## src/rtl/bus_write_arbiter_pkg.sv

```systemverilog
`default_nettype none
// ============================================================================
// Module   : bus_write_arbiter_pkg
// Brief    : Shared constants and beat/address types for the write-bus arbiter.
// Revision : 1.0
// ============================================================================
package bus_write_arbiter_pkg;

    localparam int CORE_NUMBER     = 8;
    localparam int BUS_ARRAY_WIDTH = 6;
    localparam int NUMBER_WIDTH    = 32;
    localparam int SLAVE_ADDR      = 6;
    localparam int MAX_BURST_LEN   = 16;
    localparam int CORE_ID_W       = $clog2(CORE_NUMBER);
    localparam int MASTER_ADDR     = SLAVE_ADDR + CORE_ID_W;

    typedef logic [NUMBER_WIDTH-1:0] number_t;
    typedef number_t [BUS_ARRAY_WIDTH-1:0] bus_beat_t;

    typedef struct packed {
        logic [CORE_ID_W-1:0]  core_id;
        logic [SLAVE_ADDR-1:0] slave_addr;
    } master_addr_t;

endpackage
`default_nettype wire

```

## src/rtl/bus_write_arbiter_if.sv

```systemverilog
`default_nettype none
// ============================================================================
// Module   : bus_write_arbiter_if
// Brief    : Per-core write request bundle plus the shared downstream port.
// Revision : 1.0
// ============================================================================
interface bus_write_arbiter_if
    import bus_write_arbiter_pkg::*;
#(
    parameter int NUM_CORES = CORE_NUMBER,
    parameter int LANES     = BUS_ARRAY_WIDTH,
    parameter int DATA_W    = NUMBER_WIDTH,
    parameter int SADDR_W   = SLAVE_ADDR
);
    localparam int BEAT_W  = LANES * DATA_W;
    localparam int MADDR_W = SADDR_W + $clog2(NUM_CORES);

    logic [NUM_CORES-1:0]         s_wvalid;
    logic [NUM_CORES-1:0]         s_wready;
    logic [NUM_CORES*BEAT_W-1:0]  s_wdata;
    logic [NUM_CORES*SADDR_W-1:0] s_waddr;
    logic [NUM_CORES-1:0]         s_wlast;
    logic                         m_wvalid;
    logic                         m_wready;
    logic [BEAT_W-1:0]            m_wdata;
    logic [MADDR_W-1:0]           m_waddr;
    logic                         m_wlast;
    logic                         err_overlong;

    // Arbiter side
    modport slave (
        input  s_wvalid, s_wdata, s_waddr, s_wlast, m_wready,
        output s_wready, m_wvalid, m_wdata, m_waddr, m_wlast, err_overlong
    );

    // Cores plus downstream sink side
    modport master (
        output s_wvalid, s_wdata, s_waddr, s_wlast, m_wready,
        input  s_wready, m_wvalid, m_wdata, m_waddr, m_wlast, err_overlong
    );

endinterface
`default_nettype wire

```

## src/rtl/bus_write_arbiter_rr_pick.sv

```systemverilog
`default_nettype none
// ============================================================================
// Module   : rr_pick
// Brief    : Combinational finder of the first set request bit at or after ptr.
// Revision : 1.0
// ============================================================================
module rr_pick #(
    parameter int N  = 8,
    parameter int PW = $clog2(N)
) (
    input  wire logic [N-1:0]  i_req,
    input  wire logic [PW-1:0] i_ptr,
    output logic               o_found,
    output logic [PW-1:0]      o_idx
);

    logic          w_found;
    logic [PW-1:0] w_idx;

    always_comb begin
        w_found = 1'b0;
        w_idx   = '0;
        for (int i = 0; i < N; i++) begin
            if (!w_found && i_req[(int'(i_ptr) + i) % N]) begin
                w_found = 1'b1;
                w_idx   = PW'((int'(i_ptr) + i) % N);
            end
        end
    end

    assign o_found = w_found;
    assign o_idx   = w_idx;

endmodule
`default_nettype wire

```

## src/rtl/bus_write_arbiter.sv

```systemverilog
`default_nettype none
// ============================================================================
// Module   : bus_write_arbiter
// Brief    : Round-robin, burst-locked arbiter sharing one write bus among cores.
// Revision : 1.0
// ============================================================================
module bus_write_arbiter
    import bus_write_arbiter_pkg::*;
#(
    parameter int NUM_CORES = CORE_NUMBER,
    parameter int LANES     = BUS_ARRAY_WIDTH,
    parameter int DATA_W    = NUMBER_WIDTH,
    parameter int SADDR_W   = SLAVE_ADDR,
    parameter int MAX_BURST = MAX_BURST_LEN
) (
    input wire logic          clk,
    input wire logic          rst_n,
    bus_write_arbiter_if.slave bus
);

    localparam int CW      = $clog2(NUM_CORES);
    localparam int BEAT_W  = LANES * DATA_W;
    localparam int MADDR_W = SADDR_W + CW;
    localparam int CNT_W   = $clog2(MAX_BURST);

    typedef enum logic [0:0] {
        IDLE = 1'b0,
        BUSY = 1'b1
    } state_t;

    state_t               r_state;
    logic [CW-1:0]        r_gnt;
    logic [CW-1:0]        r_rr_ptr;
    logic [CNT_W-1:0]     r_burst_cnt;
    logic [SADDR_W-1:0]   r_saddr;
    logic                 r_m_wvalid;
    logic [BEAT_W-1:0]    r_m_wdata;
    logic [MADDR_W-1:0]   r_m_waddr;
    logic                 r_m_wlast;
    logic                 r_err;

    logic                 w_found;
    logic [CW-1:0]        w_pick;
    logic                 w_room;
    logic                 w_accept;
    logic                 w_cut;
    logic                 w_end;
    logic [NUM_CORES-1:0] w_s_wready;

    rr_pick #(
        .N  (NUM_CORES),
        .PW (CW)
    ) u_rr_pick (
        .i_req   (bus.s_wvalid),
        .i_ptr   (r_rr_ptr),
        .o_found (w_found),
        .o_idx   (w_pick)
    );

    // The output register can take a beat when empty or draining this cycle.
    assign w_room   = !r_m_wvalid || bus.m_wready;
    assign w_accept = (r_state == BUSY) && bus.s_wvalid[r_gnt] && w_room;
    assign w_cut    = (r_burst_cnt == CNT_W'(MAX_BURST - 1));
    assign w_end    = bus.s_wlast[r_gnt] || w_cut;

    always_comb begin
        w_s_wready = '0;
        if (r_state == BUSY) begin
            w_s_wready[r_gnt] = w_room;
        end
    end

    always_ff @(posedge clk or negedge rst_n) begin
        if (!rst_n) begin
            r_state     <= IDLE;
            r_gnt       <= '0;
            r_rr_ptr    <= '0;
            r_burst_cnt <= '0;
            r_saddr     <= '0;
            r_m_wvalid  <= 1'b0;
            r_m_wdata   <= '0;
            r_m_waddr   <= '0;
            r_m_wlast   <= 1'b0;
            r_err       <= 1'b0;
        end else begin
            if (w_accept) begin
                r_m_wvalid <= 1'b1;
                r_m_wdata  <= bus.s_wdata[int'(r_gnt)*BEAT_W +: BEAT_W];
                r_m_waddr  <= {r_gnt, r_saddr};
                r_m_wlast  <= w_end;
            end else if (bus.m_wready) begin
                r_m_wvalid <= 1'b0;
            end

            case (r_state)
                IDLE: begin
                    if (w_found) begin
                        r_gnt    <= w_pick;
                        r_saddr  <= bus.s_waddr[int'(w_pick)*SADDR_W +: SADDR_W];
                        r_rr_ptr <= (w_pick == CW'(NUM_CORES - 1)) ? '0 : w_pick + 1'b1;
                        r_state  <= BUSY;
                    end
                end
                BUSY: begin
                    if (w_accept) begin
                        if (w_end) begin
                            r_state     <= IDLE;
                            r_burst_cnt <= '0;
                            // A forced cut leaves the core's tail for a later grant.
                            if (!bus.s_wlast[r_gnt]) begin
                                r_err <= 1'b1;
                            end
                        end else begin
                            r_burst_cnt <= r_burst_cnt + 1'b1;
                        end
                    end
                end
                default: r_state <= IDLE;
            endcase
        end
    end

    assign bus.s_wready     = w_s_wready;
    assign bus.m_wvalid     = r_m_wvalid;
    assign bus.m_wdata      = r_m_wdata;
    assign bus.m_waddr      = r_m_waddr;
    assign bus.m_wlast      = r_m_wlast;
    assign bus.err_overlong = r_err;

endmodule
`default_nettype wire

```

## src/flat_wrapper.sv

```systemverilog
// flat-port wrapper written by rule: the top's interface ports become plain ports
module bus_write_arbiter_flat import bus_write_arbiter_pkg::*;
#(
    parameter int NUM_CORES = CORE_NUMBER,
    parameter int LANES     = BUS_ARRAY_WIDTH,
    parameter int DATA_W    = NUMBER_WIDTH,
    parameter int SADDR_W   = SLAVE_ADDR,
    parameter int MAX_BURST = MAX_BURST_LEN
)
  (clk, rst_n, bus_s_wvalid, bus_s_wdata, bus_s_waddr, bus_s_wlast, bus_m_wready, bus_s_wready, bus_m_wvalid, bus_m_wdata, bus_m_waddr, bus_m_wlast, bus_err_overlong);
  bus_write_arbiter_if #(.NUM_CORES(NUM_CORES), .LANES(LANES), .DATA_W(DATA_W), .SADDR_W(SADDR_W)) bus_i ();
  input wire logic clk;
  input wire logic rst_n;
  input wire logic [$bits(bus_i.s_wvalid)-1:0] bus_s_wvalid;
  input wire logic [$bits(bus_i.s_wdata)-1:0] bus_s_wdata;
  input wire logic [$bits(bus_i.s_waddr)-1:0] bus_s_waddr;
  input wire logic [$bits(bus_i.s_wlast)-1:0] bus_s_wlast;
  input wire logic [$bits(bus_i.m_wready)-1:0] bus_m_wready;
  output wire logic [$bits(bus_i.s_wready)-1:0] bus_s_wready;
  output wire logic [$bits(bus_i.m_wvalid)-1:0] bus_m_wvalid;
  output wire logic [$bits(bus_i.m_wdata)-1:0] bus_m_wdata;
  output wire logic [$bits(bus_i.m_waddr)-1:0] bus_m_waddr;
  output wire logic [$bits(bus_i.m_wlast)-1:0] bus_m_wlast;
  output wire logic [$bits(bus_i.err_overlong)-1:0] bus_err_overlong;
  assign bus_i.s_wvalid = bus_s_wvalid;
  assign bus_i.s_wdata = bus_s_wdata;
  assign bus_i.s_waddr = bus_s_waddr;
  assign bus_i.s_wlast = bus_s_wlast;
  assign bus_i.m_wready = bus_m_wready;
  assign bus_s_wready = bus_i.s_wready;
  assign bus_m_wvalid = bus_i.m_wvalid;
  assign bus_m_wdata = bus_i.m_wdata;
  assign bus_m_waddr = bus_i.m_waddr;
  assign bus_m_wlast = bus_i.m_wlast;
  assign bus_err_overlong = bus_i.err_overlong;
  bus_write_arbiter #(.NUM_CORES(NUM_CORES), .LANES(LANES), .DATA_W(DATA_W), .SADDR_W(SADDR_W), .MAX_BURST(MAX_BURST)) u_core (.clk(clk), .rst_n(rst_n), .bus(bus_i));
endmodule
```

## config.mk

```make
export PLATFORM = ihp-sg13g2
export DESIGN_NAME = bus_write_arbiter_flat
export DESIGN_NICKNAME = d
export VERILOG_FILES = /design/src/rtl/bus_write_arbiter_pkg.sv /design/src/rtl/bus_write_arbiter_if.sv /design/src/rtl/bus_write_arbiter_rr_pick.sv /design/src/rtl/bus_write_arbiter.sv /design/src/flat_wrapper.sv
export SDC_FILE = /design/constraint.sdc
export NUM_CORES = 1
export LEC_CHECK = 0
export BUFFER_PORTS_ARGS = -buffer_cell sg13g2_buf_2
export CAP_MARGIN = 20
export CORE_AREA = 18 18 598 601
export CTS_CLUSTER_SIZE = 8
export DETAILED_ROUTE_END_ITERATION = 6
export DIE_AREA = 0 0 616 619
export PLACE_DENSITY_LB_ADDON = 0.25
export SLEW_MARGIN = 25
export SYNTH_ARGS = -nofsm -noshare
export SYNTH_HDL_FRONTEND = slang
export SYNTH_SLANG_ARGS = --single-unit
```

## constraint.sdc

```tcl
create_clock -name clk -period 2.75 [get_ports clk]
set_input_delay 0 -clock clk [delete_from_list [all_inputs] [get_ports clk]]
set_output_delay 0 -clock clk [all_outputs]
set_load 0.005 [all_outputs]
```

==> results of run 1 <==
[power groups by stage]
stage	clock network (W)	registers, W	logic, W
6_report	0.00294	0.00724	0.0181
2_1_floorplan	0	0.00707	0.0121
3_5_place_dp	0	0.00726	0.0178
4_1_cts	0.00295	0.00724	0.0180
3_3_place_gp	0	0.00725	0.0178
5_1_grt	0.00309	0.00735	0.0193
[worst max-delay path, cell delays in order, from the launching register on]
cell	delay, ns
dfrbpq_1	0.24
buf_1	0.19
buf_2	0.15
nor2_1	0.09
a22oi_1	0.17
nand3_1	0.23
or3_1	0.20
a221oi_1	0.21
or3_1	0.15
a22oi_1	0.18
buf_2	0.20
mux2_1	0.17
mux4_1	0.19
mux2_1	0.11
[cells in the mapped netlist (5+ instances only)]
cell type | number | area, sq um
or2_1 | 5 | 45.4
nand3b_1 | 5 | 63.5
nand3_1 | 6 | 54.4
buf_4 | 10 | 145
mux4_1 | 400 | 15200
and2_1 | 7 | 63.5
nor2_1 | 18 | 131
a21oi_1 | 203 | 1840
a22oi_1 | 8 | 86.8
buf_2 | 6 | 54.4
dfrbpq_1 | 221 | 10800
nand4_1 | 5 | 54.4
o21ai_1 | 214 | 1940
nand2_1 | 211 | 1530
a21o_1 | 5 | 63.5
nand2b_1 | 12 | 109
inv_1 | 8 | 43.5
buf_1 | 199 | 1440
mux2_1 | 49 | 889
nor3_1 | 6 | 54.4
nor2b_1 | 200 | 1810
[how the worst max path moves through the flow]
| stage | endpoint | slack [ns] |
|---|---|---|
| 2_1_floorplan | u_core.r_saddr[2] | 0.61 |
| 3_3_place_gp | u_core.r_saddr[2] | 0.15 |
| 3_5_place_dp | u_core.r_saddr[3] | 0.13 |
| 5_1_grt | u_core.r_saddr[4] | -0.03 |
| 6_report | u_core.r_saddr[4] | 0.16 |
| 4_1_cts | u_core.r_saddr[3] | 0.12 |
[through the flow]
step	utilization	instance area (sq um)	hold WS [ns]	power (W)	worst slack, ns
after floorplan	-	37000	0.0970	0.0192	0.612
after global placement	0.162	54300	0.243	0.0251	0.152
after detailed placement	0.162	54300	0.241	0.0251	0.128
after CTS	0.169	56500	0.000121	0.0282	0.117
after global routing	0.170	56800	0.000000416	0.0297	-0.0342
final	0.170	56900	0.113	0.0283	0.162
[timing repair]
| item | CTS | global route |
|---|---|---|
| hold endpoints to repair | 26 | 9 |
| gates resized for setup | 0 | 2 |
| setup buffers | 0 | 3 |
| setup endpoints to repair | 0 | 6 |
| hold buffers | 45 | 15 |
[layer usage]
metal	global-route usage	share of wire	vias up
Metal4	0.00572	0.027	234
Metal1	-	-	11700
Metal3	0.173	0.47	857
Metal2	0.220	0.49	12700
Metal5	0.00493	0.015	-
[layout make-up]
cell class	count	area, sq um	area share
diodes	12	65.3	0.00115
clock buffers	34	1520	0.0267
multi-input cells	1368	24200	0.425
inverters	9	50.8	0.000894
flip-flops and latches	221	10800	0.190
repair buffers	2220	20200	0.355
[cells by family (layout without fill, tap and decap cells)]
family / after synthesis / in the layout / share of synthesized area
AOI/OAI and AO/OA: 434 / 434 / 0.108
xor gates and xnor gates: 3 / 3 / 0.00118
buffers and inverters: 231 / 2263 / 0.0527
DFF: 221 / 221 / 0.293
muxes: 450 / 450 / 0.437
other: 0 / 12 / 0
and+or+nand+nor: 481 / 481 / 0.108
[state kept, by name, summed over array words and instances (netlist names)]
signal / count
u_core.bus.err_overlong: 1
u_core.r_rr_ptr: 3
u_core.r_gnt: 3
u_core.bus.m_waddr: 9
u_core.r_saddr: 6
u_core.bus.m_wdata: 192
u_core.r_state: 1
u_core.bus.m_wlast: 1
u_core.bus.m_wvalid: 1
u_core.r_burst_cnt: 4
==> reports/summary.txt, run 1 <==
status - finished with violations
failing checks - max-fanout violations
pwr/cell area - 497 nW/um^2
global-route wire length before repair - 374000 um
initial antenna violation count - 150
Cell Area, Synth - 37000 sq um
Final Instance Count excl. Fillers - 3864
Metal2 wire length - 151000 um
Max-Cap Viols - 0
number of port buffers - 1814
Slew HR - 0.823
Fin. Hold Viols - 0
Sequential Power Share - 0.256
DR pass1 iterations - 4
layout cell share with drive strength beyond 1 - 0.495
clk slew on worst S/H paths - 0.03 ns
Synthesis Warnings - 1
most frequent cells in the layout - buf_2, mux4_1, buf_1
H-tree depth - 2
Die Width - 616 um
Area Overhead vs Synth - 53.9%
Boundary Pins - 1815
total track usage - 0.100
ratio of final minimum period to clock period - 0.941
Yosys reg bits - 221
Avg WL per Cell - 80.8 um
DIE HEIGHT - 619 um
Max Clock Skew - 0.0136 ns
Leakage - 17700 nW
worst-margin pin slew - 0.443 ns
Combinational Power Share - 0.640
root buffer cell - buf_16
number of distinct library cells after synthesis - 31
Hold WC Path Type - primary input to flop
setup TNS - 0 ns
largest net degree at the start of global routing - 9
vias - 25500
Max Freq - 0.386 GHz
Hold EP - u_core.bus.m_wdata[22]
critical path arrival - 2.76 ns
Crit Path Category - flop to flop
TritonCTS clock tree - done
core footprint - 335000 sq um
WL Metal3 - 147000 um
syn_area_per_cell - 20.3 sq um
GPL Wtd Cong - 0.696
setup violators final - 0
R2R Setup Slk - 0.16 ns
Routed Metal4 length - 8320 um
Internal Power - 0.0181 W
Total Routed Length - 312000 um
RR Startpoint - u_core.r_rr_ptr[1]
Fill cells - 24500
fin nets - 5456
worst path required time - 2.92 ns
fin. max-slew vios - 0
num rows - 153
worst vdd ir - 0.00717 V
nature of the critical path endpoint - flop
Clock Latency Late Sink - 0.30 ns
detailed placement HPWL - 292000 um
sequential fraction of the synthesis area - 0.293
antenna-violating nets left - 0
max-fanout violation count - 1
Reg-to-Reg End - u_core.r_saddr[4]
grt ovf - 0
post-placement cell count - 3755
predominant post-synthesis flop cell - dfrbpq_1
commonest non-fill, non-tap cell in the layout - buf_2
number of buffers created by CTS - 33
drt first-iter violations - 1748
crit path from - u_core.r_rr_ptr[1]
clock network power share - 0.104
hold path startpoint - bus_s_wdata[598]
r2r worst-path depth - 13
Max Fanout on Critical Path - 8
switch share - 0.359
Die Area - 381000 sq um
CTS Buffer Depth - 3
Syn Inst Count - 1820
Tmin final - 2.59 ns
switching pwr - 0.0102 W
Initial Util - 0.110
# Taps - 0
syn nets - 3423
via-per-instance ratio - 6.61
clk sinks - 221
Hold Crit Depth - 4
CP Launch Type - flop
vias in the first global route - 27400
Remaining DRCs - 0
(Power assumes the default switching activity.)
==> run 2: changes to the inputs <==
Settings changed: MAX_ROUTING_LAYER set to Metal4.
==> run 2 against run 1 <==
Effect of this change:
- the flow still finishes with violations (max-fanout violations)
- final cell count up 2.0%
- first-iteration DRC count down 10%
- fmax about the same
- largest power group unchanged
- clock skew about the same
- worst setup slack worse by 0.0022 ns
- cell area up 0.73%
- critical path type unchanged
- die area unchanged
==> reports/summary.txt, run 2 (synthesis gave the netlist of run 1 again) <==
status - finished with violations
failing checks - max-fanout violations
Remaining DRCs - 0
worst-margin pin slew - 0.439 ns
Avg WL per Cell - 79.2 um
Hold Crit Depth - 4
Slowest Stage Delay on Critical Path - 0.24 ns
GPL Wtd Cong - 0.893
setup violators final - 0
Die Area - 381000 sq um
Max Fanout on Critical Path - 8
num rows - 153
Initial Util - 0.110
CP Launch Type - flop
max reg flops - 192
vias in the first global route - 27500
Metal2 wire length - 155000 um
Seq. cell area - 10800 sq um
number of buffers created by CTS - 33
Util after Layout - 0.171
DIE HEIGHT - 619 um
Max Freq - 0.386 GHz
detailed placement HPWL - 292000 um
pwr/cell area - 493 nW/um^2
Slew HR - 0.825
critical path arrival - 2.76 ns
# Taps - 0
fin nets - 5456
root buffer cell - buf_16
CP cell instances - buf_1 > buf_2 > nor2_1 > a22oi_1 > nand3_1 > or3_1 > a221oi_1 > or3_1 > a22oi_1 > buf_2 > mux2_1 > mux4_1 > mux2_1
initial antenna violation count - 128
TritonCTS clock tree - done
Pwr Total - 0.0282 W
nature of the critical path endpoint - flop
Tmin final - 2.59 ns
drt first-iter violations - 1569
Die Width - 616 um
layout cell share with drive strength beyond 1 - 0.495
fin. max-slew vios - 0
Max-Cap Viols - 0
max-fanout violation count - 2
Multi-input gate area - 24200 sq um
core footprint - 335000 sq um
vias - 25200
ratio of final minimum period to clock period - 0.942
via-per-instance ratio - 6.40
Area Overhead vs Synth - 55.0%
Total Routed Length - 312000 um
Fin. Hold Viols - 0
antenna-violating nets left - 0
number of port buffers - 1814
global-route wire length before repair - 375000 um
total track usage - 0.138
slowest CP cell - dfrbpq_1
Routed Metal4 length - 4990 um
CTS Buffer Depth - 3
r2r worst-path depth - 13
most frequent cells in the layout - buf_2, mux4_1, buf_1
Leakage - 17700 nW
clk sinks - 221
Crit Path Category - flop to flop
worst vdd ir - 0.00778 V
Clock Latency Late Sink - 0.30 ns
clk slew on worst S/H paths - 0.03 ns
commonest non-fill, non-tap cell in the layout - buf_2
largest net degree at the start of global routing - 9
Fill cells - 24500
H-tree depth - 2
worst path required time - 2.92 ns
Max Clock Skew - 0.0132 ns
grt ovf - 0
Hold WC Path Type - primary input to flop
DR pass1 iterations - 5
Boundary Pins - 1815
WL Metal3 - 152000 um
==> run 2: cell count changes in the layout (fill, tap and decap cells not counted) <==
| cell | delta |
|---|---|
| antennanp | +76 |
==> run 2: repair_timing <==
action                                  in CTS  in global routing
endpoints found under the setup margin       0                  6
gates resized for setup                      0                  2
hold endpoints to repair                    26                  9
hold buffers                                45                 15
setup buffers                                0                  3
==> run 2: worst max-delay path: cells and delay by family (launching register included) <==
kind / cells / cell delay, ns
AND/OR/NAND/NOR: 4 / 0.67
AO/OA/AOI/OAI: 3 / 0.56
buffers and inverters: 3 / 0.55
multiplexers: 3 / 0.46
flip-flops: 1 / 0.24
==> run 2: metal layers <==
layer | up-vias | GRT usage | share of wire
Metal5 | - | - | 0
Metal4 | 0 | 0.0000754 | 0.016
Metal3 | 551 | 0.178 | 0.49
Metal2 | 12900 | 0.226 | 0.50
Metal1 | 11800 | - | -
==> run 2: path summary, 6_finish.rpt <==
path | start | endpoint | slack (ns)
max | u_core.r_rr_ptr[1] | u_core.r_saddr[5] | 0.16
min | bus_s_wdata[738] | u_core.bus.m_wdata[162] | 0.11
max reg2reg | u_core.r_rr_ptr[1] | u_core.r_saddr[5] | 0.16
min reg2reg | u_core.bus.m_wdata[172] | u_core.bus.m_wdata[172] | 0.28
max in group asynchronous | rst_n | u_core.bus.m_wdata[56] | 1.87
min in group asynchronous | rst_n | u_core.bus.m_wdata[180] | 0.23
==> run 2: cell type report <==
cell class | count | share of cell area
multi-input cells | 1368 | 0.422
repair buffers | 2220 | 0.353
flip-flops and latches | 221 | 0.189
clock buffers | 34 | 0.0266
diodes | 88 | 0.00836
inverters | 9 | 0.000887
==> run 2: metrics by stage <==
stage               TNS, ns  worst slack (ns)  hold slack, ns  cells  instance area, sq um
finish                    0             0.160           0.112   3940                 57300
detailed placement        0             0.128           0.241   3755                 54300
global route        -0.0947           -0.0346      0.00000869   3929                 57200
CTS                       0             0.117        0.000121   3834                 56500
global placement          0             0.152           0.243   3755                 54300
floorplan                 0             0.612          0.0970   1820                 37000
==> run 2: power by group <==
group | switching (W) | internal [W] | total [W]
clock network | 0.00115 | 0.00177 | 0.00294
logic | 0.00837 | 0.00971 | 0.0181
registers | 0.000603 | 0.00663 | 0.00723
total | 0.0101 | 0.0181 | 0.0282
